Note: the PDK is modified. The flow below ran on ASAP7 with modified .lib files, in which the cells' delays, pin capacitances and power were randomly rescaled. The results are therefore not those of the original ASAP7. The other PDK files (.lef, .gds, wire RC) are unchanged.

<file path="src/rtl/ws2812_pkg.sv">
// ws2812_pkg: shared state encoding and default sizing for the WS2812 frame sequencer
package ws2812_pkg;
  localparam int DEF_NUM_LEDS = 64;
  localparam int DEF_RESET_CYCLES = 500;
  typedef enum logic [2:0] {IDLE, FETCH, CAPTURE, PRESENT, LATCH} state_e;
endpackage

</file>
<file path="src/rtl/ws2812_frame_sequencer_if.sv">
// ws2812_frame_sequencer_if: host write port, pixel RAM port and byte stream of the sequencer
interface ws2812_frame_sequencer_if;
  logic [7:0] host_addr;
  logic [7:0] host_wdata;
  logic       host_we;
  logic       host_ack;
  logic [7:0] ram_addr;
  logic [7:0] ram_wdata;
  logic       ram_we;
  logic       ram_clear;
  logic [7:0] ram_rdata;
  logic [7:0] byte_data;
  logic       byte_valid;
  logic       byte_ready;
  modport master (
    input  host_addr, host_wdata, host_we, ram_rdata, byte_ready,
    output host_ack, ram_addr, ram_wdata, ram_we, ram_clear, byte_data, byte_valid
  );
  modport slave (
    output host_addr, host_wdata, host_we, ram_rdata, byte_ready,
    input  host_ack, ram_addr, ram_wdata, ram_we, ram_clear, byte_data, byte_valid
  );
endinterface

</file>
<file path="src/rtl/ws2812_latch_timer.sv">
// ws2812_latch_timer: latch-gap counter, zeroed by start, counting while en, done on its last cycle
module ws2812_latch_timer
  import ws2812_pkg::*;
#(
  parameter int RESET_CYCLES = DEF_RESET_CYCLES,
  parameter int CW = $clog2(RESET_CYCLES + 1)
) (
  input  logic clk,
  input  logic rst,
  input  logic start,
  input  logic en,
  output logic done
);
  logic [CW-1:0] count_q, count_d;
  always_comb count_d = start ? '0 : en ? count_q + 1'b1 : count_q;
  always_ff @(posedge clk) count_q <= rst ? '0 : count_d;
  assign done = en && count_q == CW'(RESET_CYCLES - 1);
endmodule

</file>
<file path="src/rtl/ws2812_frame_sequencer.sv">
// ws2812_frame_sequencer: streams pixel RAM bytes in address order to a bit serializer, then holds the latch gap
module ws2812_frame_sequencer
  import ws2812_pkg::*;
#(
  parameter int NUM_LEDS = DEF_NUM_LEDS,
  parameter int RESET_CYCLES = DEF_RESET_CYCLES
) (
  input  logic clk,
  input  logic rst,
  input  logic start,
  input  logic clear_req,
  ws2812_frame_sequencer_if.master bus,
  output logic busy,
  output logic frame_done
);
  localparam logic [7:0] LAST = 8'(3 * NUM_LEDS - 1);
  state_e state_q, state_d;
  logic [7:0] idx_q, idx_d, byte_q, byte_d;
  logic clr, fwd, last_xfer, lt_done;
  always_comb begin
    state_d = state_q;
    idx_d = idx_q;
    byte_d = byte_q;
    case (state_q)
      IDLE: if (start && !clear_req) begin
        idx_d = 8'h00;
        state_d = FETCH;
      end
      FETCH: state_d = CAPTURE;
      CAPTURE: begin
        byte_d = bus.ram_rdata;
        state_d = PRESENT;
      end
      PRESENT: if (bus.byte_ready) begin
        state_d = idx_q == LAST ? LATCH : FETCH;
        idx_d = idx_q == LAST ? idx_q : idx_q + 8'd1;
      end
      LATCH: if (lt_done) state_d = IDLE;
      default: state_d = IDLE;
    endcase
  end
  always_ff @(posedge clk) begin
    state_q <= rst ? IDLE : state_d;
    idx_q <= rst ? 8'h00 : idx_d;
    byte_q <= rst ? 8'h00 : byte_d;
  end
  // reset gating keeps host writes and pulses from leaking through in the reset cycle
  assign clr = state_q == IDLE && clear_req && !rst;
  assign fwd = bus.host_we && state_q != FETCH && !clr && !rst;
  assign last_xfer = state_q == PRESENT && bus.byte_ready && idx_q == LAST;
  assign bus.ram_clear = clr;
  assign bus.ram_we = fwd;
  assign bus.host_ack = fwd;
  assign bus.ram_addr = state_q == FETCH ? idx_q : fwd ? bus.host_addr : 8'h00;
  assign bus.ram_wdata = fwd ? bus.host_wdata : 8'h00;
  assign bus.byte_valid = state_q == PRESENT;
  assign bus.byte_data = byte_q;
  assign busy = state_q != IDLE;
  assign frame_done = lt_done && !rst;
  ws2812_latch_timer #(.RESET_CYCLES(RESET_CYCLES)) u_timer (
    .clk(clk),
    .rst(rst),
    .start(last_xfer),
    .en(state_q == LATCH),
    .done(lt_done)
  );
endmodule

</file>
<file path="src/flat_wrapper.sv">
// flat-port wrapper written by rule: the top's interface ports become plain ports
module ws2812_frame_sequencer_flat import ws2812_pkg::*;
#(
  parameter int NUM_LEDS = DEF_NUM_LEDS,
  parameter int RESET_CYCLES = DEF_RESET_CYCLES
)
  (clk, rst, start, clear_req, busy, frame_done, bus_host_addr, bus_host_wdata, bus_host_we, bus_ram_rdata, bus_byte_ready, bus_host_ack, bus_ram_addr, bus_ram_wdata, bus_ram_we, bus_ram_clear, bus_byte_data, bus_byte_valid);
  ws2812_frame_sequencer_if bus_i ();
  input  logic clk;
  input  logic rst;
  input  logic start;
  input  logic clear_req;
  output logic busy;
  output logic frame_done;
  input wire logic [$bits(bus_i.host_addr)-1:0] bus_host_addr;
  input wire logic [$bits(bus_i.host_wdata)-1:0] bus_host_wdata;
  input wire logic [$bits(bus_i.host_we)-1:0] bus_host_we;
  input wire logic [$bits(bus_i.ram_rdata)-1:0] bus_ram_rdata;
  input wire logic [$bits(bus_i.byte_ready)-1:0] bus_byte_ready;
  output wire logic [$bits(bus_i.host_ack)-1:0] bus_host_ack;
  output wire logic [$bits(bus_i.ram_addr)-1:0] bus_ram_addr;
  output wire logic [$bits(bus_i.ram_wdata)-1:0] bus_ram_wdata;
  output wire logic [$bits(bus_i.ram_we)-1:0] bus_ram_we;
  output wire logic [$bits(bus_i.ram_clear)-1:0] bus_ram_clear;
  output wire logic [$bits(bus_i.byte_data)-1:0] bus_byte_data;
  output wire logic [$bits(bus_i.byte_valid)-1:0] bus_byte_valid;
  assign bus_i.host_addr = bus_host_addr;
  assign bus_i.host_wdata = bus_host_wdata;
  assign bus_i.host_we = bus_host_we;
  assign bus_i.ram_rdata = bus_ram_rdata;
  assign bus_i.byte_ready = bus_byte_ready;
  assign bus_host_ack = bus_i.host_ack;
  assign bus_ram_addr = bus_i.ram_addr;
  assign bus_ram_wdata = bus_i.ram_wdata;
  assign bus_ram_we = bus_i.ram_we;
  assign bus_ram_clear = bus_i.ram_clear;
  assign bus_byte_data = bus_i.byte_data;
  assign bus_byte_valid = bus_i.byte_valid;
  ws2812_frame_sequencer #(.NUM_LEDS(NUM_LEDS), .RESET_CYCLES(RESET_CYCLES)) u_core (.clk(clk), .rst(rst), .start(start), .clear_req(clear_req), .bus(bus_i), .busy(busy), .frame_done(frame_done));
endmodule
</file>
<file path="config.mk">
export PLATFORM = asap7
export DESIGN_NAME = ws2812_frame_sequencer_flat
export DESIGN_NICKNAME = d
export VERILOG_FILES = /design/src/rtl/ws2812_pkg.sv /design/src/rtl/ws2812_frame_sequencer_if.sv /design/src/rtl/ws2812_latch_timer.sv /design/src/rtl/ws2812_frame_sequencer.sv /design/src/flat_wrapper.sv
export SDC_FILE = /design/constraint.sdc
export NUM_CORES = 1
export LEC_CHECK = 0
export BUFFER_PORTS_ARGS = -buffer_cell BUFx2_ASAP7_75t_R
export CELL_PAD_IN_SITES_DETAIL_PLACEMENT = 1
export CELL_PAD_IN_SITES_GLOBAL_PLACEMENT = 2
export CORE_MARGIN = 0.75
export CORE_UTILIZATION = 28
export CORNER = WC
export CTS_BUF_LIST = BUFx4_ASAP7_75t_R BUFx8_ASAP7_75t_R BUFx16f_ASAP7_75t_R
export DETAILED_ROUTE_END_ITERATION = 6
export HOLD_SLACK_MARGIN = 6.0
export PLACE_DENSITY = 0.81
export SLEW_MARGIN = 15
export SYNTH_ARGS = -nofsm -noshare
export SYNTH_HDL_FRONTEND = slang
export SYNTH_HIERARCHICAL = 1
export SYNTH_MINIMUM_KEEP_SIZE = 0
export SYNTH_SLANG_ARGS = --single-unit
export WC_NLDM_LIB_FILES = /design/modified/asap7sc7p5t_AO_RVT_SS_nldm_211120.lib /design/modified/asap7sc7p5t_INVBUF_RVT_SS_nldm_220122.lib /design/modified/asap7sc7p5t_OA_RVT_SS_nldm_211120.lib /design/modified/asap7sc7p5t_SIMPLE_RVT_SS_nldm_211120.lib /design/modified/asap7sc7p5t_SEQ_RVT_SS_nldm_220123.lib
</file>
<file path="constraint.sdc">
# times in ps, capacitances in fF
create_clock -name clk -period 380 [get_ports clk]
set_input_delay 76 -clock clk [delete_from_list [all_inputs] [get_ports clk]]
set_output_delay 76 -clock clk [all_outputs]
set_load 3 [all_outputs]
</file>
<file path="asap7_excerpts/config.mk">
# Some lines of asap7/config.mk
# A value set with ?= is a default, which the design's own settings replace.
export DONT_USE_CELLS          = *x1p*_ASAP7* *xp*_ASAP7*
export DONT_USE_CELLS          += SDF* ICG*
export PLACE_DENSITY ?= 0.60
export MIN_ROUTING_LAYER       ?= M2
export MIN_CLK_ROUTING_LAYER   ?= M4
export MAX_ROUTING_LAYER       ?= M7
</file>
<file path="asap7_excerpts/tech.lef">
# Some lines of asap7/lef/asap7_tech_1x_201209.lef
LAYER M2
  TYPE ROUTING ;
  DIRECTION HORIZONTAL ;
  WIDTH 0.018 ;
  PITCH 0.045 0.036 ;
END M2
LAYER M3
  TYPE ROUTING ;
  DIRECTION VERTICAL ;
  PITCH 0.036 ;
  WIDTH 0.018 ;
END M3
LAYER M4
  TYPE ROUTING ;
  DIRECTION HORIZONTAL ;
  PITCH 0.048 ;
  WIDTH 0.024 ;
END M4
LAYER M5
  TYPE ROUTING ;
  DIRECTION VERTICAL ;
  PITCH 0.048 ;
  WIDTH 0.024 ;
END M5
LAYER M6
  TYPE ROUTING ;
  DIRECTION HORIZONTAL ;
  PITCH 0.064 ;
  WIDTH 0.032 ;
END M6
LAYER M7
  TYPE ROUTING ;
  DIRECTION VERTICAL ;
  PITCH 0.064 ;
  WIDTH 0.032 ;
  TYPE ROUTING ;
  DIRECTION VERTICAL ;
END M7
# Some lines of asap7/lef/asap7sc7p5t_28_R_1x_220121a.lef
SITE asap7sc7p5t
  CLASS CORE ;
  SIZE 0.054 BY 0.270 ;
END asap7sc7p5t
</file>
<file path="asap7_excerpts/setRC.tcl">
# Some lines of asap7/setRC.tcl
# kohm/um and fF/um, for estimates until the routed wires are extracted.
set_layer_rc -layer M2 -resistance 4.62311E-02 -capacitance 1.84542E-01
set_layer_rc -layer M3 -resistance 3.63251E-02 -capacitance 1.53955E-01
set_layer_rc -layer M4 -resistance 2.03083E-02 -capacitance 1.89434E-01
set_layer_rc -layer M5 -resistance 1.93005E-02 -capacitance 1.71593E-01
set_layer_rc -layer M6 -resistance 1.18619E-02 -capacitance 1.76146E-01
set_layer_rc -layer M7 -resistance 1.25311E-02 -capacitance 1.47030E-01
set_wire_rc -signal -resistance 3.23151E-02 -capacitance 1.73323E-01
set_wire_rc -clock -resistance 5.13971E-02 -capacitance 1.44549E-01
</file>
<file path="asap7_excerpts/modified/cells.lib">
/* Modified .lib (not the original ASAP7 values) */
/* Excerpt of the modified library that the flow read. It holds, for a selection of cell families,
   the type with the most total area after synthesis of the first run. Some cells of the worst setup
   path after layout of the first run are included. Some of that path's arcs have their delay table,
   with only the index points near the path's slews and loads. Where several tables fit an arc's
   edges, the slowest sets its delay; tables that set no delay on this path are left out. Further
   tables are examples, with their first few index points only. All files have the units and
   conditions of the first. Other cells, attributes and tables are omitted. */
/* /design/modified/asap7sc7p5t_AO_RVT_SS_nldm_211120.lib (modified) */
library (asap7sc7p5t_AO_RVT_SS_nldm_211120) {
  delay_model : table_lookup;
  capacitive_load_unit (1,ff);
  leakage_power_unit : "1pW";
  time_unit : "1ps";
  voltage_unit : "1V";
  nom_voltage : 0.63;
  lu_table_template (delay_template_7x7_x1) {
    variable_1 : input_net_transition;
    variable_2 : total_output_net_capacitance;
  }
  cell (AO22x1_ASAP7_75t_R) {
    area : 0.13122;
    leakage_power () {
      value : 724.858;
    }
    pin (Y) {
      direction : output;
      function : "(A1 * A2) + (B1 * B2)";
    }
    pin (A1) {
      direction : input;
      capacitance : 0.420372;
    }
    pin (A2) {
      direction : input;
      capacitance : 0.460622;
    }
    pin (B1) {
      direction : input;
      capacitance : 0.44747;
    }
    pin (B2) {
      direction : input;
      capacitance : 0.478411;
    }
  }
  cell (AO22x2_ASAP7_75t_R) {
    area : 0.1458;
    pin (Y) {
      direction : output;
      function : "(A1 * A2) + (B1 * B2)";
      timing () {
        related_pin : "B1";
        timing_sense : positive_unate;
        timing_type : combinational;
        when : "(!A1 * A2 * B2)";
        cell_rise (delay_template_7x7_x1) {
          index_1 ("10, 20");
          index_2 ("1.44, 2.88");
          values ( \
            "29.7621, 35.2786", \
            "32.1066, 37.6139" \
          );
        }
      }
    }
    pin (A1) {
      direction : input;
      capacitance : 0.569709;
    }
    pin (A2) {
      direction : input;
      capacitance : 0.625313;
    }
    pin (B1) {
      direction : input;
      capacitance : 0.610224;
    }
    pin (B2) {
      direction : input;
      capacitance : 0.657648;
    }
  }
}
/* /design/modified/asap7sc7p5t_INVBUF_RVT_SS_nldm_220122.lib (modified) */
library (asap7sc7p5t_INVBUF_RVT_SS_nldm_211120) {
  lu_table_template (delay_template_7x7_x1) {
    variable_1 : input_net_transition;
    variable_2 : total_output_net_capacitance;
  }
  cell (BUFx2_ASAP7_75t_R) {
    area : 0.0729;
    leakage_power () {
      value : 1565.3;
    }
    pin (Y) {
      direction : output;
      function : "A";
    }
    pin (A) {
      direction : input;
      capacitance : 0.49637;
    }
  }
  cell (BUFx3_ASAP7_75t_R) {
    area : 0.08748;
    pin (Y) {
      direction : output;
      function : "A";
      timing () {
        related_pin : "A";
        timing_sense : positive_unate;
        timing_type : combinational;
        cell_rise (delay_template_7x7_x1) {
          index_1 ("20, 40");
          index_2 ("1.44, 2.88");
          values ( \
            "22.2573, 25.3192", \
            "27.7559, 30.853" \
          );
        }
      }
    }
    pin (A) {
      direction : input;
      capacitance : 0.575953;
    }
  }
  cell (INVx1_ASAP7_75t_R) {
    area : 0.04374;
    leakage_power () {
      value : 282.863;
    }
    pin (Y) {
      direction : output;
      function : "!A";
      timing () {
        related_pin : "A";
        timing_sense : negative_unate;
        timing_type : combinational;
        cell_rise (delay_template_7x7_x1) {
          index_1 ("5, 10");
          index_2 ("0.72, 1.44, 2.88");
          values ( \
            "10.6316, 15.6469, 25.5502", \
            "12.5249, 17.5749, 27.4895" \
          );
        }
      }
    }
    pin (A) {
      direction : input;
      capacitance : 0.723457;
    }
  }
}
/* /design/modified/asap7sc7p5t_OA_RVT_SS_nldm_211120.lib (modified) */
library (asap7sc7p5t_OA_RVT_SS_nldm_211120) {
  lu_table_template (delay_template_7x7_x1) {
    variable_1 : input_net_transition;
    variable_2 : total_output_net_capacitance;
  }
  cell (OA211x2_ASAP7_75t_R) {
    area : 0.11664;
    leakage_power () {
      value : 1055.02;
    }
    pin (Y) {
      direction : output;
      function : "(A1 * B * C) + (A2 * B * C)";
      timing () {
        related_pin : "A1";
        timing_sense : positive_unate;
        timing_type : combinational;
        cell_rise (delay_template_7x7_x1) {
          index_1 ("5, 10, 20");
          index_2 ("1.44, 2.88, 5.76");
          values ( \
            "22.7003, 26.615, 33.1679", \
            "23.5328, 27.4379, 33.9988", \
            "25.3096, 29.2261, 35.7755" \
          );
        }
      }
    }
    pin (A1) {
      direction : input;
      capacitance : 0.556597;
    }
    pin (A2) {
      direction : input;
      capacitance : 0.592126;
    }
    pin (B) {
      direction : input;
      capacitance : 0.448879;
    }
    pin (C) {
      direction : input;
      capacitance : 0.461442;
    }
  }
}
/* /design/modified/asap7sc7p5t_SIMPLE_RVT_SS_nldm_211120.lib (modified) */
library (asap7sc7p5t_SIMPLE_RVT_SS_nldm_211120) {
  lu_table_template (delay_template_7x7_x1) {
    variable_1 : input_net_transition;
    variable_2 : total_output_net_capacitance;
  }
  power_lut_template (power_template_7x7_x1) {
    variable_1 : input_transition_time;
    variable_2 : total_output_net_capacitance;
  }
  cell (AND2x2_ASAP7_75t_R) {
    area : 0.08748;
    leakage_power () {
      value : 1196.98;
    }
    pin (Y) {
      direction : output;
      function : "(A * B)";
      internal_power () {
        related_pin : "B";
        rise_power (power_template_7x7_x1) {
          index_1 ("5, 10, 20");
          index_2 ("1.44, 2.88");
          values ( \
            "0.0888627, 0.0927347", \
            "0.087776, 0.0913914", \
            "0.0855034, 0.0888518" \
          );
        }
      }
    }
    pin (A) {
      direction : input;
      capacitance : 0.52357;
    }
    pin (B) {
      direction : input;
      capacitance : 0.573754;
    }
  }
  cell (AND4x2_ASAP7_75t_R) {
    area : 0.11664;
    pin (Y) {
      direction : output;
      function : "(A * B * C * D)";
      timing () {
        related_pin : "D";
        timing_sense : positive_unate;
        timing_type : combinational;
        cell_rise (delay_template_7x7_x1) {
          index_1 ("10, 20");
          index_2 ("2.88, 5.76, 11.52");
          values ( \
            "48.0247, 57.5477, 73.8369", \
            "49.5415, 59.0876, 75.3684" \
          );
        }
      }
    }
    pin (A) {
      direction : input;
      capacitance : 0.645744;
    }
    pin (B) {
      direction : input;
      capacitance : 0.59687;
    }
    pin (C) {
      direction : input;
      capacitance : 0.592624;
    }
    pin (D) {
      direction : input;
      capacitance : 0.613301;
    }
  }
  cell (NAND2x1_ASAP7_75t_R) {
    area : 0.08748;
    leakage_power () {
      value : 611.94;
    }
    pin (Y) {
      direction : output;
      function : "(!A) + (!B)";
      timing () {
        related_pin : "B";
        timing_sense : negative_unate;
        timing_type : combinational;
        cell_rise (delay_template_7x7_x1) {
          index_1 ("10, 20");
          index_2 ("0.72, 1.44");
          values ( \
            "9.35394, 12.6719", \
            "11.7572, 14.9542" \
          );
        }
      }
      internal_power () {
        related_pin : "B";
        rise_power (power_template_7x7_x1) {
          index_1 ("5, 10, 20");
          index_2 ("0.72, 1.44");
          values ( \
            "0.157931, 0.162871", \
            "0.151445, 0.15763", \
            "0.146408, 0.149744" \
          );
        }
      }
    }
    pin (A) {
      direction : input;
      capacitance : 0.91565;
    }
    pin (B) {
      direction : input;
      capacitance : 0.9152;
    }
  }
  cell (NOR2x1_ASAP7_75t_R) {
    area : 0.08748;
    leakage_power () {
      value : 825.043;
    }
    pin (Y) {
      direction : output;
      function : "(!A * !B)";
      timing () {
        related_pin : "A";
        timing_sense : negative_unate;
        timing_type : combinational;
        cell_rise (delay_template_7x7_x1) {
          index_1 ("5, 10, 20");
          index_2 ("0.72, 1.44");
          values ( \
            "14.0841, 18.7807", \
            "15.7326, 20.464", \
            "18.5862, 23.353" \
          );
        }
      }
    }
    pin (A) {
      direction : input;
      capacitance : 0.921401;
    }
    pin (B) {
      direction : input;
      capacitance : 0.936541;
    }
  }
  cell (OR3x1_ASAP7_75t_R) {
    area : 0.08748;
    leakage_power () {
      value : 961.392;
    }
    pin (Y) {
      direction : output;
      function : "(A) + (B) + (C)";
      timing () {
        related_pin : "A";
        timing_sense : positive_unate;
        timing_type : combinational;
        cell_rise (delay_template_7x7_x1) {
          index_1 ("5, 10");
          index_2 ("0.72, 1.44, 2.88");
          values ( \
            "16.1707, 20.2673, 28.1172", \
            "17.6366, 21.7534, 29.6403" \
          );
        }
      }
    }
    pin (A) {
      direction : input;
      capacitance : 0.659015;
    }
    pin (B) {
      direction : input;
      capacitance : 0.613084;
    }
    pin (C) {
      direction : input;
      capacitance : 0.613709;
    }
  }
  cell (XOR2x2_ASAP7_75t_R) {
    area : 0.16038;
    leakage_power () {
      value : 1678.68;
    }
    pin (Y) {
      direction : output;
      function : "(A * !B) + (!A * B)";
      timing () {
        related_pin : "A";
        timing_sense : positive_unate;
        timing_type : combinational;
        when : "!B";
        cell_rise (delay_template_7x7_x1) {
          index_1 ("5, 10");
          index_2 ("1.44, 2.88");
          values ( \
            "20.4099, 24.1823", \
            "21.3098, 25.0742" \
          );
        }
      }
    }
    pin (A) {
      direction : input;
      capacitance : 0.720167;
    }
    pin (B) {
      direction : input;
      capacitance : 0.765983;
    }
  }
}
/* /design/modified/asap7sc7p5t_SEQ_RVT_SS_nldm_220123.lib (modified) */
library (asap7sc7p5t_SEQ_RVT_SS_nldm_220123) {
  lu_table_template (delay_template_7x7) {
    variable_1 : input_net_transition;
    variable_2 : total_output_net_capacitance;
  }
  power_lut_template (passive_power_template_7x1) {
    variable_1 : input_transition_time;
  }
  cell (DFFHQNx1_ASAP7_75t_R) {
    area : 0.2916;
    leakage_power () {
      value : 1322.26;
    }
    pin (QN) {
      direction : output;
      function : "IQN";
      timing () {
        related_pin : "CLK";
        timing_sense : non_unate;
        timing_type : rising_edge;
        cell_fall (delay_template_7x7) {
          index_1 ("40, 80");
          index_2 ("1.44, 2.88, 5.76, 11.52");
          values ( \
            "66.2348, 75.9173, 90.0188, 113.103", \
            "74.1014, 83.7798, 97.8798, 120.972" \
          );
        }
      }
    }
    pin (CLK) {
      direction : input;
      capacitance : 0.535966;
      internal_power () {
        when : "(!D * !QN)";
        fall_power (passive_power_template_7x1) {
          index_1 ("5, 10, 20");
          values ( \
            "0.419711, 0.417755, 0.413945" \
          );
        }
      }
    }
    pin (D) {
      direction : input;
      capacitance : 0.629671;
    }
    ff (IQN,IQNN) {
      clocked_on : "CLK";
      next_state : "!D";
    }
  }
}
</file>
Results with the modified .lib:
* Word level (Yosys, flattened, before mapping)
Cells that the tools add are included.
** Word-level totals
- Register bits after elaboration :: 28
- Bits of input ports :: 30
- Output and inout bits :: 30
- Logic and storage cells :: 48
** Cells by class
- $add $sub $neg :: 2
- Equal/unequal tests :: 11
- Mux-type cells :: 12
- Reduce and logical (&&, ||, !) cells :: 19
** Operator list (number)
- 2-to-1 mux 8 bit :: 6
- one-hot mux 8 bit (2 select lines) :: 1
- one-hot mux 3 bit (5 select lines) :: 1
- 2-to-1 mux 3 bit :: 4
- logical AND 1 bit :: 10
- adder 9 x 1 -> 9 bit, second input constant :: 1
- == test 9 bit, second input constant :: 1
- adder 8 x 1 -> 8 bit, second input constant :: 1
- == test 8 bit, second input constant :: 1
- == test 3 x 2 -> 1 bit, second input constant :: 2
- != test 2 x 1 -> 1 bit, second input constant :: 2
- != test 2 bit, second input constant :: 2
- AND reduction 4 bit :: 1
- == test 3 x 1 -> 1 bit, second input constant :: 1
- == test 3 bit, second input constant :: 1
- logical NOT 1 bit :: 3
- logical NOT 3 bit :: 1
- != test 3 x 1 -> 1 bit, second input constant :: 1
- AND reduction 3 bit :: 1
- nonzero test 3 bit :: 1
- nonzero test 2 bit :: 1
- OR reduction 2 bit :: 1

* Longest topological paths before layout
Gate-level depths: netlist of the first run.
- Depth after elaboration :: 8
- Gate-level depth with buffers :: 10
- Depth with buffers taken out :: 9

* Cells and area by module
Netlist of the first run, hierarchy kept.
** By module, submodules not included
- ws2812_frame_sequencer :: instances 1, cells each 146, area an instance 16.942 um^2, sequential area each 5.540 um^2
- ws2812_latch_timer :: instances 1, cells each 47, area an instance 6.284 um^2, sequential area each 2.624 um^2

* Worst setup path before layout of the first run
No wires, ideal clock.
- Kind :: flip-flop to output port
- Start point :: reg u_core.state_q[0]
- End point :: out bus_ram_addr[6]
- Arrival time :: 338.1 ps
- Required time :: 304.0 ps
- Slack :: -34.1 ps
- Cell stages (with the launch flop) :: 8
- Buffers on the path :: 2
- Path through :: DFFHQNx1 -> BUFx2 -> INVx1 -> AND3x1 -> INVx1 -> AND4x1 -> BUFx2 -> AO22x1
** On the way
- Longest elaborated chain between the ends :: 8
- Elaborated cells between the ends (all ways) :: 11
- Those cells by class :: eq/ne (2); mux (2); reduce/logical (7)
** Ends and longest elaborated chain
- start: declaration :: RTL line ws2812_frame_sequencer.sv:17 : state_e state_q, state_d;
- start signal: assignment :: RTL line ws2812_frame_sequencer.sv:43 : state_q <= rst ? IDLE : state_d;
- logical NOT 3 bit :: RTL line ws2812_frame_sequencer.sv:48 : assign clr = state_q == IDLE && clear_req && !rst;
- logical AND 1 bit (2 in a row) :: RTL line ws2812_frame_sequencer.sv:48
- logical NOT 1 bit :: RTL line ws2812_frame_sequencer.sv:49 : assign fwd = bus.host_we && state_q != FETCH && !clr && !rst;
- logical AND 1 bit (*) (2 in a row) :: RTL line ws2812_frame_sequencer.sv:49
- named net bus_host_ack :: RTL line flat_wrapper.sv:20 : output wire logic [$bits(bus_i.host_ack)-1:0] bus_host_ack;
- 2-to-1 mux 8 bit (*) (2 in a row) :: RTL line ws2812_frame_sequencer.sv:54 : assign bus.ram_addr = state_q == FETCH ? idx_q : fwd ? bus.host_addr : 8'h00;
- end: declaration :: RTL line flat_wrapper.sv:21 : output wire logic [$bits(bus_i.ram_addr)-1:0] bus_ram_addr;
Mark *: on every way through the listed nets, which the timed path passes. The rest lies on a longest branch.

* Worst setup path after layout of the first run
- Start point :: reg u_core.state_q[0]
- End point :: out bus_ram_addr[2]
** On the way
- Longest elaborated chain between the ends :: 8
- Elaborated cells between the ends (all ways) :: 11
- Those cells by class :: eq/ne (2); mux (2); reduce/logical (7)
** Ends and longest elaborated chain (RTL line)
- logical NOT 3 bit :: ws2812_frame_sequencer.sv:48
- logical AND 1 bit (2 in a row) :: ws2812_frame_sequencer.sv:48
- logical NOT 1 bit :: ws2812_frame_sequencer.sv:49
- logical AND 1 bit (2 in a row) :: ws2812_frame_sequencer.sv:49
- 2-to-1 mux 8 bit :: ws2812_frame_sequencer.sv:54
- 2-to-1 mux 8 bit (*) :: ws2812_frame_sequencer.sv:54
Every way passes the cells marked *; elsewhere a longest branch is shown, timed or not.

* The excerpt's cells in the synthesized netlist of the first run
** Cells by type
- DFFHQNx1 :: number 28, area of all instances 8.165 um^2
- AND2x2 :: number 17, area of all instances 1.487 um^2
- NAND2x1 :: number 16, area of all instances 1.400 um^2
- OA211x2 :: number 11, area of all instances 1.283 um^2
- INVx1 :: number 25, area of all instances 1.094 um^2
- AO22x1 :: number 8, area of all instances 1.050 um^2
- OR3x1 :: number 9, area of all instances 0.787 um^2
- NOR2x1 :: number 8, area of all instances 0.700 um^2
- BUFx2 :: number 8, area of all instances 0.583 um^2
- XOR2x2 :: number 2, area of all instances 0.321 um^2
- AO22x2 :: number 1, area of all instances 0.146 um^2
- types not in the excerpt (17) :: number 60, area of all instances 6.211 um^2
- all cells :: number 193, area of all instances 23.226 um^2

* Cell delays on the worst setup path of the routed design of the first run
With extracted wires. A load is pins plus wire; the timer also models wire resistance, so a delay can differ from the table's value at that load.
** Launch
- Kind :: flip-flop to output port
- Clock arrival at the launching flip-flop :: 66.0 ps
** Arcs
- DFFHQNx1 :: arc CLK -> QN, edges rise -> fall, wire delay to the input 0.0 ps, slew at the input 40.7 ps, fanout 4, load capacitance 3.79 fF, arc delay 80.3 ps
- BUFx3 :: arc A -> Y, edges fall -> fall, wire delay to the input 0.4 ps, slew at the input 48.4 ps, fanout 2, load capacitance 1.84 fF, arc delay 32.9 ps
- AND3x1 :: arc A -> Y, edges fall -> fall, wire delay to the input 0.3 ps, slew at the input 12.3 ps, fanout 2, load capacitance 1.57 fF, arc delay 21.7 ps
- NAND2x1 :: arc B -> Y, edges fall -> rise, wire delay to the input 0.1 ps, slew at the input 16.7 ps, fanout 1, load capacitance 0.80 fF, arc delay 11.3 ps
- AND4x2 :: arc D -> Y, edges rise -> rise, wire delay to the input 0.1 ps, slew at the input 15.0 ps, fanout 3, load capacitance 3.00 fF, arc delay 49.1 ps
- BUFx3 :: arc A -> Y, edges rise -> rise, wire delay to the input 0.2 ps, slew at the input 29.7 ps, fanout 1, load capacitance 1.18 fF, arc delay 24.3 ps
- BUFx6f :: arc A -> Y, edges rise -> rise, wire delay to the input 0.1 ps, slew at the input 10.5 ps, fanout 5, load capacitance 4.21 fF, arc delay 19.7 ps
- AO22x2 :: arc B1 -> Y, edges rise -> rise, wire delay to the input 0.8 ps, slew at the input 14.1 ps, fanout 1, load capacitance 1.21 fF, arc delay 29.8 ps
- BUFx6f :: arc A -> Y, edges rise -> rise, wire delay to the input 0.1 ps, slew at the input 17.0 ps, fanout 1, load capacitance 3.33 fF, arc delay 20.8 ps
** End of the path
- Arrival time :: 358.4 ps
- Required time :: 304.0 ps
- Slack :: -54.4 ps

Results with the modified .lib:
==> summary.md, run 1 <==
| Metric | Value |
|---|---|
| Most area-consuming cells after synthesis | `DFFHQNx1 (35%), AND2x2 (6.4%), NAND2x1 (6.0%), OA211x2 (5.5%), AND3x1 (5.3%)` |
| Status | `finished, violations left` |
| Fin worst setup slack | `-54.4 ps` |
| Worst Setup Start Kind | `flip-flop` |
| Placement Cell Area | `~31 µm²` |
| Flip-flop and latch count after synthesis | `28` |
| Kind of critical path | `reg2out` |
| Final worst-path cycle share | `114%` |
| R2r endpoint | `u_core/idx_q[2]` |
| Max FO, Critical Path | `5` |
| Placeable Area | `about 81 µm²` |
| CTS tree | `built` |
| Reg2Reg Launch Point | `u_core/idx_q[3]` |
| Register area share after synthesis | `35.2%` |
| Share of layout cells above drive strength 1 | `~54%` |
| Setup Skew | `4.56 ps` |
| Clk Latency, worst-skew pair | `66 ps` |
| Diodes inserted | `0` |
| Root buffer cell | `BUFx4` |
| First-pass GRT wire length | `between 900 and 1000 µm` |
| M2 wire length | `between 200 and 250 µm` |
| Worst setup path end | `bus_ram_addr[2]` |
| Fmax | `~2300 MHz` |
| Violated checks | `setup timing` |
| Syn_nets | `about 220` |
| Max rail drop VDD | `between 2 and 2.5 mV` |
| Largest net degree at the start of global routing | `19` |
| RSZ-0062 raised after global routing | `true` |
| Worst path arrival time | `about 360 ps` |
| Clock tree buffer depth | `2` |
| Total grt overflow | `0` |
| Port Buffers | `between 50 and 60` |
| Final core occ | `between 40% and 50%` |
| Worst slew pin tran | `~110 ps` |
| R2R Setup Slk | `about 18 ps` |
| Via-per-instance ratio | `~6` |
| Pwr per Cell Area | `between 8000 and 9000 nW/µm²` |
| M3 wire length | `283 µm` |
| Post-place setup slack | `between 7 and 8 ps` |
| Post-synth top area share | `35.2%` |
| Final non-filler cell area | `34.5 µm²` |
| Die Width | `10.6 µm` |
| Post-route ant nets | `0` |
| Avg Inst Size Synth | `between 0.1 and 0.15 µm²` |
| WL final | `between 500 and 600 µm` |
| Worst Setup SP | `u_core/state_q[0]` |
| Crit. End Element | `output port` |
| Vias | `roughly 2,100` |
| Layout area overhead | `48.7%` |
| FP Rows | `33` |
| Post-DP HPWL | `409 µm` |
| YS warnings | `34` |
| Gr usage total | `around 6.0%` |
| Die Area | `113 µm²` |
| CTS clk-pin slew, worst paths | `just over 40 ps` |
| Gate Count Post-Synth | `~190` |
| Tot Pwr | `~0.28 mW` |
| Vias in the first global route | `approximately 2,200` |
| Die height | `around 11 µm` |
| Crit path required time | `approximately 300 ps` |
| Netlist Area Pre-Place | `roughly 23 µm²` |
| Starting Density | `28.7%` |
| Worst hold margin | `around 37 ps` |
| Slew HR | `65.7%` |
| Post-route minimum period | `approximately 430 ps` |
| Max-cap violations | `0` |
| Count of cell types in the netlist | `28` |
| First-pass DRT Iterations | `2` |
| Num CTS Buffers | `3` |
| Clk sink count | `28` |
| Placer Congestion | `0.542` |
| FF-to-FF path depth | `5` |
| Final net count | `313` |
| Slew Limit Fails | `0` |
| Setup-failing EPs final | `19` |
| CTS H-tree lvls | `1` |
| Routed length on M4 | `29 µm` |
| Final Hold Fails | `0` |
| Wirelength per Cell | `1.68 µm` |
| Drt first-iter violations | `45` |
| DRC viols | `0` |
| P_leak | `approximately 360 nW` |
| Worst min path class | `in2reg` |
| Synth area leader | `DFFHQNx1` |
| Num ports | `60` |
==> layout make-up <==
type | count | area (µm²)
fillers | 564 | 46.3
multi-input cells | 129 | 13.7
repair buffers | 94 | 9.05
flip-flops and latches | 28 | 8.16
well taps | 66 | 1.92
inverters | 27 | 1.24
clock buffers | 4 | 0.481
==> power breakdown <==
| group | switching [mW] | leakage, nW | internal, mW |
|---|---|---|---|
| sequential | 0.00810 | 30.2 | 0.0806 |
| combinational | 0.0823 | 325 | 0.0722 |
| clock | 0.0235 | 6.85 | 0.0148 |
==> critical path, stage by stage (launching register included) <==
cell      delay (ps)
DFFHQNx1          80
BUFx3             33
AND3x1            22
NAND2x1           11
AND4x2            49
BUFx3             24
BUFx6f            20
AO22x2            30
BUFx6f            21
==> worst min path at each step <==
stage	to	slack, ps	cells past startpoint	from
global route	u_core/bus.byte_data[7]	34	2	bus_ram_rdata[7]
global placement	u_core/u_timer/count_q[7]	74	2	u_core/u_timer/count_q[7]
floorplan	u_core/u_timer/count_q[6]	72	2	u_core/u_timer/count_q[6]
detailed placement	u_core/u_timer/count_q[7]	76	2	u_core/u_timer/count_q[7]
CTS	u_core/bus.byte_data[5]	36	2	bus_ram_rdata[5]
finish	u_core/bus.byte_data[5]	37	2	bus_ram_rdata[5]
==> synth_stat cells, drive strengths merged <==
master,instances
OA21,2
AO221,4
OA211,11
OR4,3
NAND2,16
AO32,1
NOR2,8
BUF,9
AND2,17
OR3,9
XOR2,2
AND5,2
AO22,9
DFFHQN,28
AOI211,1
OR5,2
AND4,6
OAI21,6
AOI21,2
AO21,9
INV,27
AND3,14
OR2,5
==> per-layer routing <==
layer	up-vias	GRT usage (%)	part of all wire [%]
M5	0	2.76	7.7
M2	1105	13.1	39
M1	849	-	-
M7	-	0	0
M6	0	0	0
M4	51	1.34	4.9
M3	101	12.2	48
==> kinds of logic after synthesis <==
kind of cell,share of synthesized area [%]
flops,35.2
compound gates,23.1
xor+xnor,1.38
buf+inv,8.41
simple gates,32.0
==> layout by cell type, fill, tap and decap left out, types with 9 or more instances in the layout <==
cell type	n
OA211x2	11
NAND2x1	16
BUFx3	33
DFFHQNx1	28
OR3x1	9
INVx1	24
BUFx2	39
AND2x2	10
AND3x1	14
BUFx6f	21
==> state kept, by name, summed over array words and instances, names as in the netlist <==
register / cells
u_core/u_timer/count_q: 9
u_core/bus.byte_data: 8
u_core/state_q: 3
u_core/idx_q: 8
==> per-stage QoR <==
stage          instances  setup TNS, ps
6_report             348           -874
5_1_grt              348          -1078
4_1_cts              338           -727
3_5_place_dp         329              0
3_3_place_gp         329              0
2_1_floorplan        193              0
==> repair_timing <==
| item | 4_1_cts | 5_1_grt |
|---|---|---|
| pin swaps | 3 | 2 |
| hold endpoints to repair | 0 | 0 |
| setup buffers | 5 | 7 |
| cloned | 0 | 3 |
| setup endpoints to repair | 20 | 20 |
| resized for setup | 22 | 38 |
| hold buffers | 0 | 0 |
(Power assumes the default switching activity.)
==> inputs of run 2 (changes only) <==
--- a/config.mk
+++ b/config.mk
@@ -14,6 +14,7 @@
 export CTS_BUF_LIST = BUFx4_ASAP7_75t_R BUFx8_ASAP7_75t_R BUFx16f_ASAP7_75t_R
 export DETAILED_ROUTE_END_ITERATION = 6
 export HOLD_SLACK_MARGIN = 6.0
+export MAX_ROUTING_LAYER = M5
 export PLACE_DENSITY = 0.81
 export SLEW_MARGIN = 15
 export SYNTH_ARGS = -nofsm -noshare
Results with the modified .lib:
==> summary.md, run 2 (same netlist as run 1, synthesis figures left out) <==
| Metric | Value |
|---|---|
| Status | `finished, violations left` |
| Violated checks | `setup timing` |
| Layout area overhead | `51.5%` |
| Hold wc startpoint | `bus_ram_rdata[2]` |
| Crit-path slowest cell | `DFFHQNx1` |
| Clk sink count | `28` |
| P_leak | `about 380 nW` |
| Worst path arrival time | `355 ps` |
| Die Area | `around 110 µm²` |
| Slew HR | `66.6%` |
| Crit path cell chain | `BUFx3 -> AND3x1 -> NAND2x1 -> AND4x2 -> BUFx6f -> BUFx12f -> AND2x4 -> BUFx6f` |
| CTS H-tree lvls | `1` |
| RSZ-0062 raised after global routing | `true` |
| Worst Setup SP | `u_core/state_q[0]` |
| Max-cap violations | `0` |
| Fin worst setup slack | `-50.7 ps` |
| Via-per-instance ratio | `about 6` |
| Worst Setup Start Kind | `flip-flop` |
| Setup-failing EPs final | `19` |
| Sw frac | `about two fifths` |
| Clock tree buffer depth | `2` |
| Setup Skew | `just over 4 ps` |
| M4 Use GR | `1.56%` |
| Placer Congestion | `approximately 0.59` |
| Max FO, Critical Path | `5` |
| Clock power frac | `between 10% and 20%` |
| Most frequent cell on the critical path | `BUFx6f` |
| FP Rows | `33` |
| Slew Limit Fails | `0` |
| Final net count | `about 320` |
| Crit path required time | `304 ps` |
| Hold path depth | `2` |
| Worst min path class | `in2reg` |
| GR Util M3 | `13.0%` |
| Internal power | `roughly 0.17 mW` |
| First-pass GRT wire length | `between 900 and 1000 µm` |
| Vias | `2,110` |
| Root buffer cell | `BUFx4` |
| DRC viols | `0` |
| Clk Latency, worst-skew pair | `between 60 and 70 ps` |
| FF-to-FF path depth | `8` |
| Reg2Reg Launch Point | `u_core/state_q[0]` |
| Diodes inserted | `0` |
| CTS tree | `built` |
| Final Hold Fails | `0` |
| Post-DP HPWL | `between 400 and 500 µm` |
| Most frequent cells in the layout | `BUFx2 (40), BUFx3 (31), DFFHQNx1 (28)` |
| Vias in the first global route | `roughly 2,200` |
| WL final | `between 500 and 600 µm` |
| Largest register by flop count | `u_core/u_timer/count_q` |
| Final worst-path cycle share | `113%` |
| M2 usage in global routing | `between 10 and 15%` |
| Gr usage total | `between 8 and 9%` |
| Final non-filler cell area | `35.2 µm²` |
| Placement Cell Area | `between 30 and 40 µm²` |
| Placed Instances | `329` |
| Drt first-iter violations | `47` |
| Comb power frac | `between 50% and 60%` |
| Final cell count without fillers | `between 300 and 400` |
| Total grt overflow | `0` |
| Max FFs per register | `9` |
| Filler cell count | `566` |
| Max rail drop VDD | `around 2.8 mV` |
| Post-route ant nets | `0` |
| Most common cell after layout, fill and taps aside | `BUFx2` |
| Largest net degree at the start of global routing | `18` |
| Fmax | `around 2300 MHz` |
| Wirelength per Cell | `1.69 µm` |
| Sequential share of power | `31.0%` |
| Starting Density | `28.7%` |
| NetSw | `roughly 0.12 mW` |
| Worst slew pin tran | `roughly 110 ps` |
| Final core occ | `between 40% and 50%` |
| Kind of critical path | `reg2out` |
| Pwr per Cell Area | `a little over 8000 nW/µm²` |
| CTS clk-pin slew, worst paths | `just over 40 ps` |
| Num CTS Buffers | `3` |
| Num ports | `60` |
| GRT busiest layer | `M2` |
| First-pass DRT Iterations | `2` |
| Die height | `around 11 µm` |
| Die Width | `roughly 11 µm` |
| Post-route minimum period | `approximately 430 ps` |
| Crit. End Element | `output port` |
| Port Buffers | `between 50 and 60` |
| Max incr delay on CP | `between 80 and 90 ps` |
| Share of layout cells above drive strength 1 | `55.4%` |
| Placeable Area | `between 80 and 90 µm²` |
[run 2: changes by cell type in the layout (fill, tap and decap cells not counted), moves of 2 or more]
| cell | before | now |
|---|---|---|
| AO22x2 | 7 | 9 |
| BUFx6f | 21 | 25 |
| BUFx3 | 33 | 31 |
| AO22x1 | 2 | 0 |
[run 2: timing repair]
action,4_1_cts,5_1_grt
setup endpoints to repair,20,20
setup buffers,9,7
pin swaps,4,8
gates cloned,2,1
hold buffers,0,0
gates resized for setup,55,12
[run 2: worst paths after layout]
| kind | slack, ps | to |
|---|---|---|
| setup / recovery | -51 | bus_ram_wdata[5] |
| hold / removal | 37 | u_core/bus.byte_data[2] |
| setup reg to reg | 9 | u_core/idx_q[5] |
| hold reg to reg | 74 | u_core/u_timer/count_q[7] |
[run 2: critical path: cells and delay by family, from the launching register on]
kind | cells | cell delay (ps)
flops | 1 | 82
simple gates | 4 | 104
buf+inv | 4 | 100
[run 2: routing by layer]
metal | wire length, µm | part of all wire, %
M2 | 230 | 39
M3 | 288 | 48
M4 | 26 | 4.4
M5 | 49 | 8.2
M6 | 0 | 0
M7 | 0 | 0
[run 2: final cells by class]
type	instances	area, µm²	share of cell area [%]
Sequential cell	28	8.16	23.2
Tap cell	66	1.92	5.47
Timing Repair Buffer	98	9.80	27.8
Multi-Input combinational cell	129	13.8	39.1
Inverter	27	1.24	3.52
Clock buffer	3	0.306	0.870
[run 2: stage by stage]
stage                     hold slack (ps)  TNS, ps  setup slack [ps]  total power, mW
after CTS                            36.8     -671             -52.1            0.274
after detailed placement             75.0        0              6.41            0.219
after floorplan                      71.8        0              3.49            0.183
after global routing                 35.8    -1075             -65.9            0.298
final                                37.2     -845             -50.7            0.286
after global placement               74.2        0              11.7            0.218
[run 2: power groups by stage]
| stage | clock network (mW) | logic [mW] | registers [mW] |
|---|---|---|---|
| 5_1_grt | 0.0344 | 0.174 | 0.0897 |
| 3_5_place_dp | 0 | 0.127 | 0.0916 |
| 6_report | 0.0327 | 0.165 | 0.0889 |
| 2_1_floorplan | 0 | 0.0920 | 0.0908 |
| 4_1_cts | 0.0330 | 0.152 | 0.0888 |
| 3_3_place_gp | 0 | 0.127 | 0.0914 |
==> inputs of run 3 (changes only) <==
--- a/config.mk
+++ b/config.mk
@@ -16,6 +16,7 @@
 export HOLD_SLACK_MARGIN = 6.0
 export MAX_ROUTING_LAYER = M5
 export PLACE_DENSITY = 0.81
+export SKIP_LAST_GASP = 1
 export SLEW_MARGIN = 15
 export SYNTH_ARGS = -nofsm -noshare
 export SYNTH_HDL_FRONTEND = slang
Results with the modified .lib:
==> summary.md, run 3 (same netlist as run 1, synthesis figures left out) <==
| Metric | Value |
|---|---|
| Slew Limit Fails | `0` |
| Gr usage total | `roughly 8.4%` |
| Final net count | `317` |
| First-pass GRT wire length | `approximately 960 µm` |
| Status | `finished, violations left` |
| Most common cell after layout, fill and taps aside | `BUFx2` |
| Layout area overhead | `49.2%` |
| Vias | `between 2,000 and 2,500` |
| Worst slew pin tran | `between 100 and 150 ps` |
| M3 wire length | `287 µm` |
| Final worst-path cycle share | `114%` |
| Placement Cell Area | `between 30 and 40 µm²` |
| Post-place setup slack | `6.41 ps` |
| Share of layout cells above drive strength 1 | `53.7%` |
| CTS clk-pin slew, worst paths | `40 ps` |
| P_leak | `362 nW` |
| Clk Latency, worst-skew pair | `66 ps` |
| Vias in the first global route | `2,174` |
| Drt first-iter violations | `28` |
| Final non-filler cell area | `34.7 µm²` |
| Post-DP HPWL | `slightly above 400 µm` |
| Clk sink count | `28` |
| Total grt overflow | `0` |
| RSZ-0062 raised after global routing | `true` |
| Port Buffers | `59` |
| Pwr per Cell Area | `~8100 nW/µm²` |
| Die Area | `around 110 µm²` |
| Max FO, Critical Path | `4` |
| DRC viols | `0` |
| Crit. End Element | `output port` |
| Clock tree buffer depth | `2` |
| FP Rows | `33` |
| Num ports | `60` |
| Largest net degree at the start of global routing | `18` |
| Violated checks | `setup timing` |
| WL final | `a little under 600 µm` |
| Slew HR | `about two thirds` |
| Max rail drop VDD | `approximately 2.7 mV` |
| Kind of critical path | `reg2out` |
| CTS H-tree lvls | `1` |
| Routed length on M4 | `between 20 and 25 µm` |
| Filler cell count | `around 560` |
| Setup-failing EPs final | `20` |
| Max-cap violations | `0` |
| Final Hold Fails | `0` |
| Largest register by flop count | `u_core/u_timer/count_q` |
| Setup Skew | `just over 4 ps` |
| Post-route minimum period | `432 ps` |
| Most frequent cells in the layout | `BUFx2 (40), BUFx3 (37), DFFHQNx1 (28)` |
| M2 wire length | `~230 µm` |
| Diodes inserted | `0` |
| Fmax | `2320 MHz` |
| Crit path required time | `approximately 300 ps` |
| Placer Congestion | `0.586` |
| Worst path arrival time | `around 360 ps` |
| Die Width | `about 11 µm` |
| Fin worst setup slack | `-51.6 ps` |
| Num CTS Buffers | `3` |
| CTS tree | `built` |
| Post-route ant nets | `0` |
| Die height | `approximately 11 µm` |
| Placeable Area | `just over 80 µm²` |
| Starting Density | `around 29%` |
| Wirelength per Cell | `~1.7 µm` |
| First-pass DRT Iterations | `4` |
| Max FFs per register | `9` |
| Worst Setup Start Kind | `flip-flop` |
| Root buffer cell | `BUFx4` |
| Via-per-instance ratio | `between 6 and 7` |
| # hold bufs at CTS | `0` |
| Worst min path class | `in2reg` |
-- run 3: worst paths after layout --
| path | start | to | slack (ps) | cells after the start |
|---|---|---|---|---|
| max | u_core/state_q[0] | bus_ram_wdata[7] | -52 | 8 |
| min | bus_ram_rdata[2] | u_core/bus.byte_data[2] | 37 | 2 |
| max reg2reg | u_core/state_q[0] | u_core/u_timer/count_q[8] | 5 | 10 |
| min reg2reg | u_core/u_timer/count_q[7] | u_core/u_timer/count_q[7] | 74 | 2 |
-- run 3: final cells by class --
cell class	instances	area, µm²	area share [%]
well taps	66	1.92	5.55
clock buffers	3	0.306	0.883
repair buffers	98	9.33	26.9
flip-flops and latches	28	8.16	23.6
inverters	27	1.24	3.58
multi-input cells	129	13.7	39.5
-- run 3: where the power goes --
part,internal (mW),total [mW],leakage [nW],switching (mW)
clock network,0.00922,0.0325,4.11,0.0233
registers,0.0806,0.0883,30.2,0.00766
logic,0.0761,0.160,328,0.0837
-- run 3: stage by stage --
step	util (%)	hold WS, ps	TNS [ps]	cells	total power [mW]
2_1_floorplan	-	71.8	0	193	0.183
3_3_place_gp	37.8	74.2	0	329	0.218
3_5_place_dp	37.8	75.0	0	329	0.219
4_1_cts	41.0	36.8	-719	343	0.269
5_1_grt	42.9	35.4	-1122	351	0.293
6_report	42.9	37.3	-877	351	0.281
-- run 3: per-layer routing --
layer,part of all wire [%],global-route usage (%)
M6,0,-
M5,7.4,2.84
M7,0,-
M3,49,12.8
M4,3.9,1.56
M2,39,14.3
-- run 3: repair_timing --
| item | in CTS | in global routing |
|---|---|---|
| hold endpoints to repair | 0 | 0 |
| setup buffers | 9 | 7 |
| cloned | 2 | 1 |
| endpoints found under the setup margin | 20 | 20 |
| gates resized for setup | 32 | 24 |
| pin swaps | 4 | 6 |
-- run 3: critical path, stage by stage, from the launching register on --
cell,delay (ps)
DFFHQNx1,81
BUFx3,33
AND3x1,22
NAND2x1,13
AND4x2,52
BUFx6f,27
BUFx6f,21
AND2x4,21
BUFx6f,19
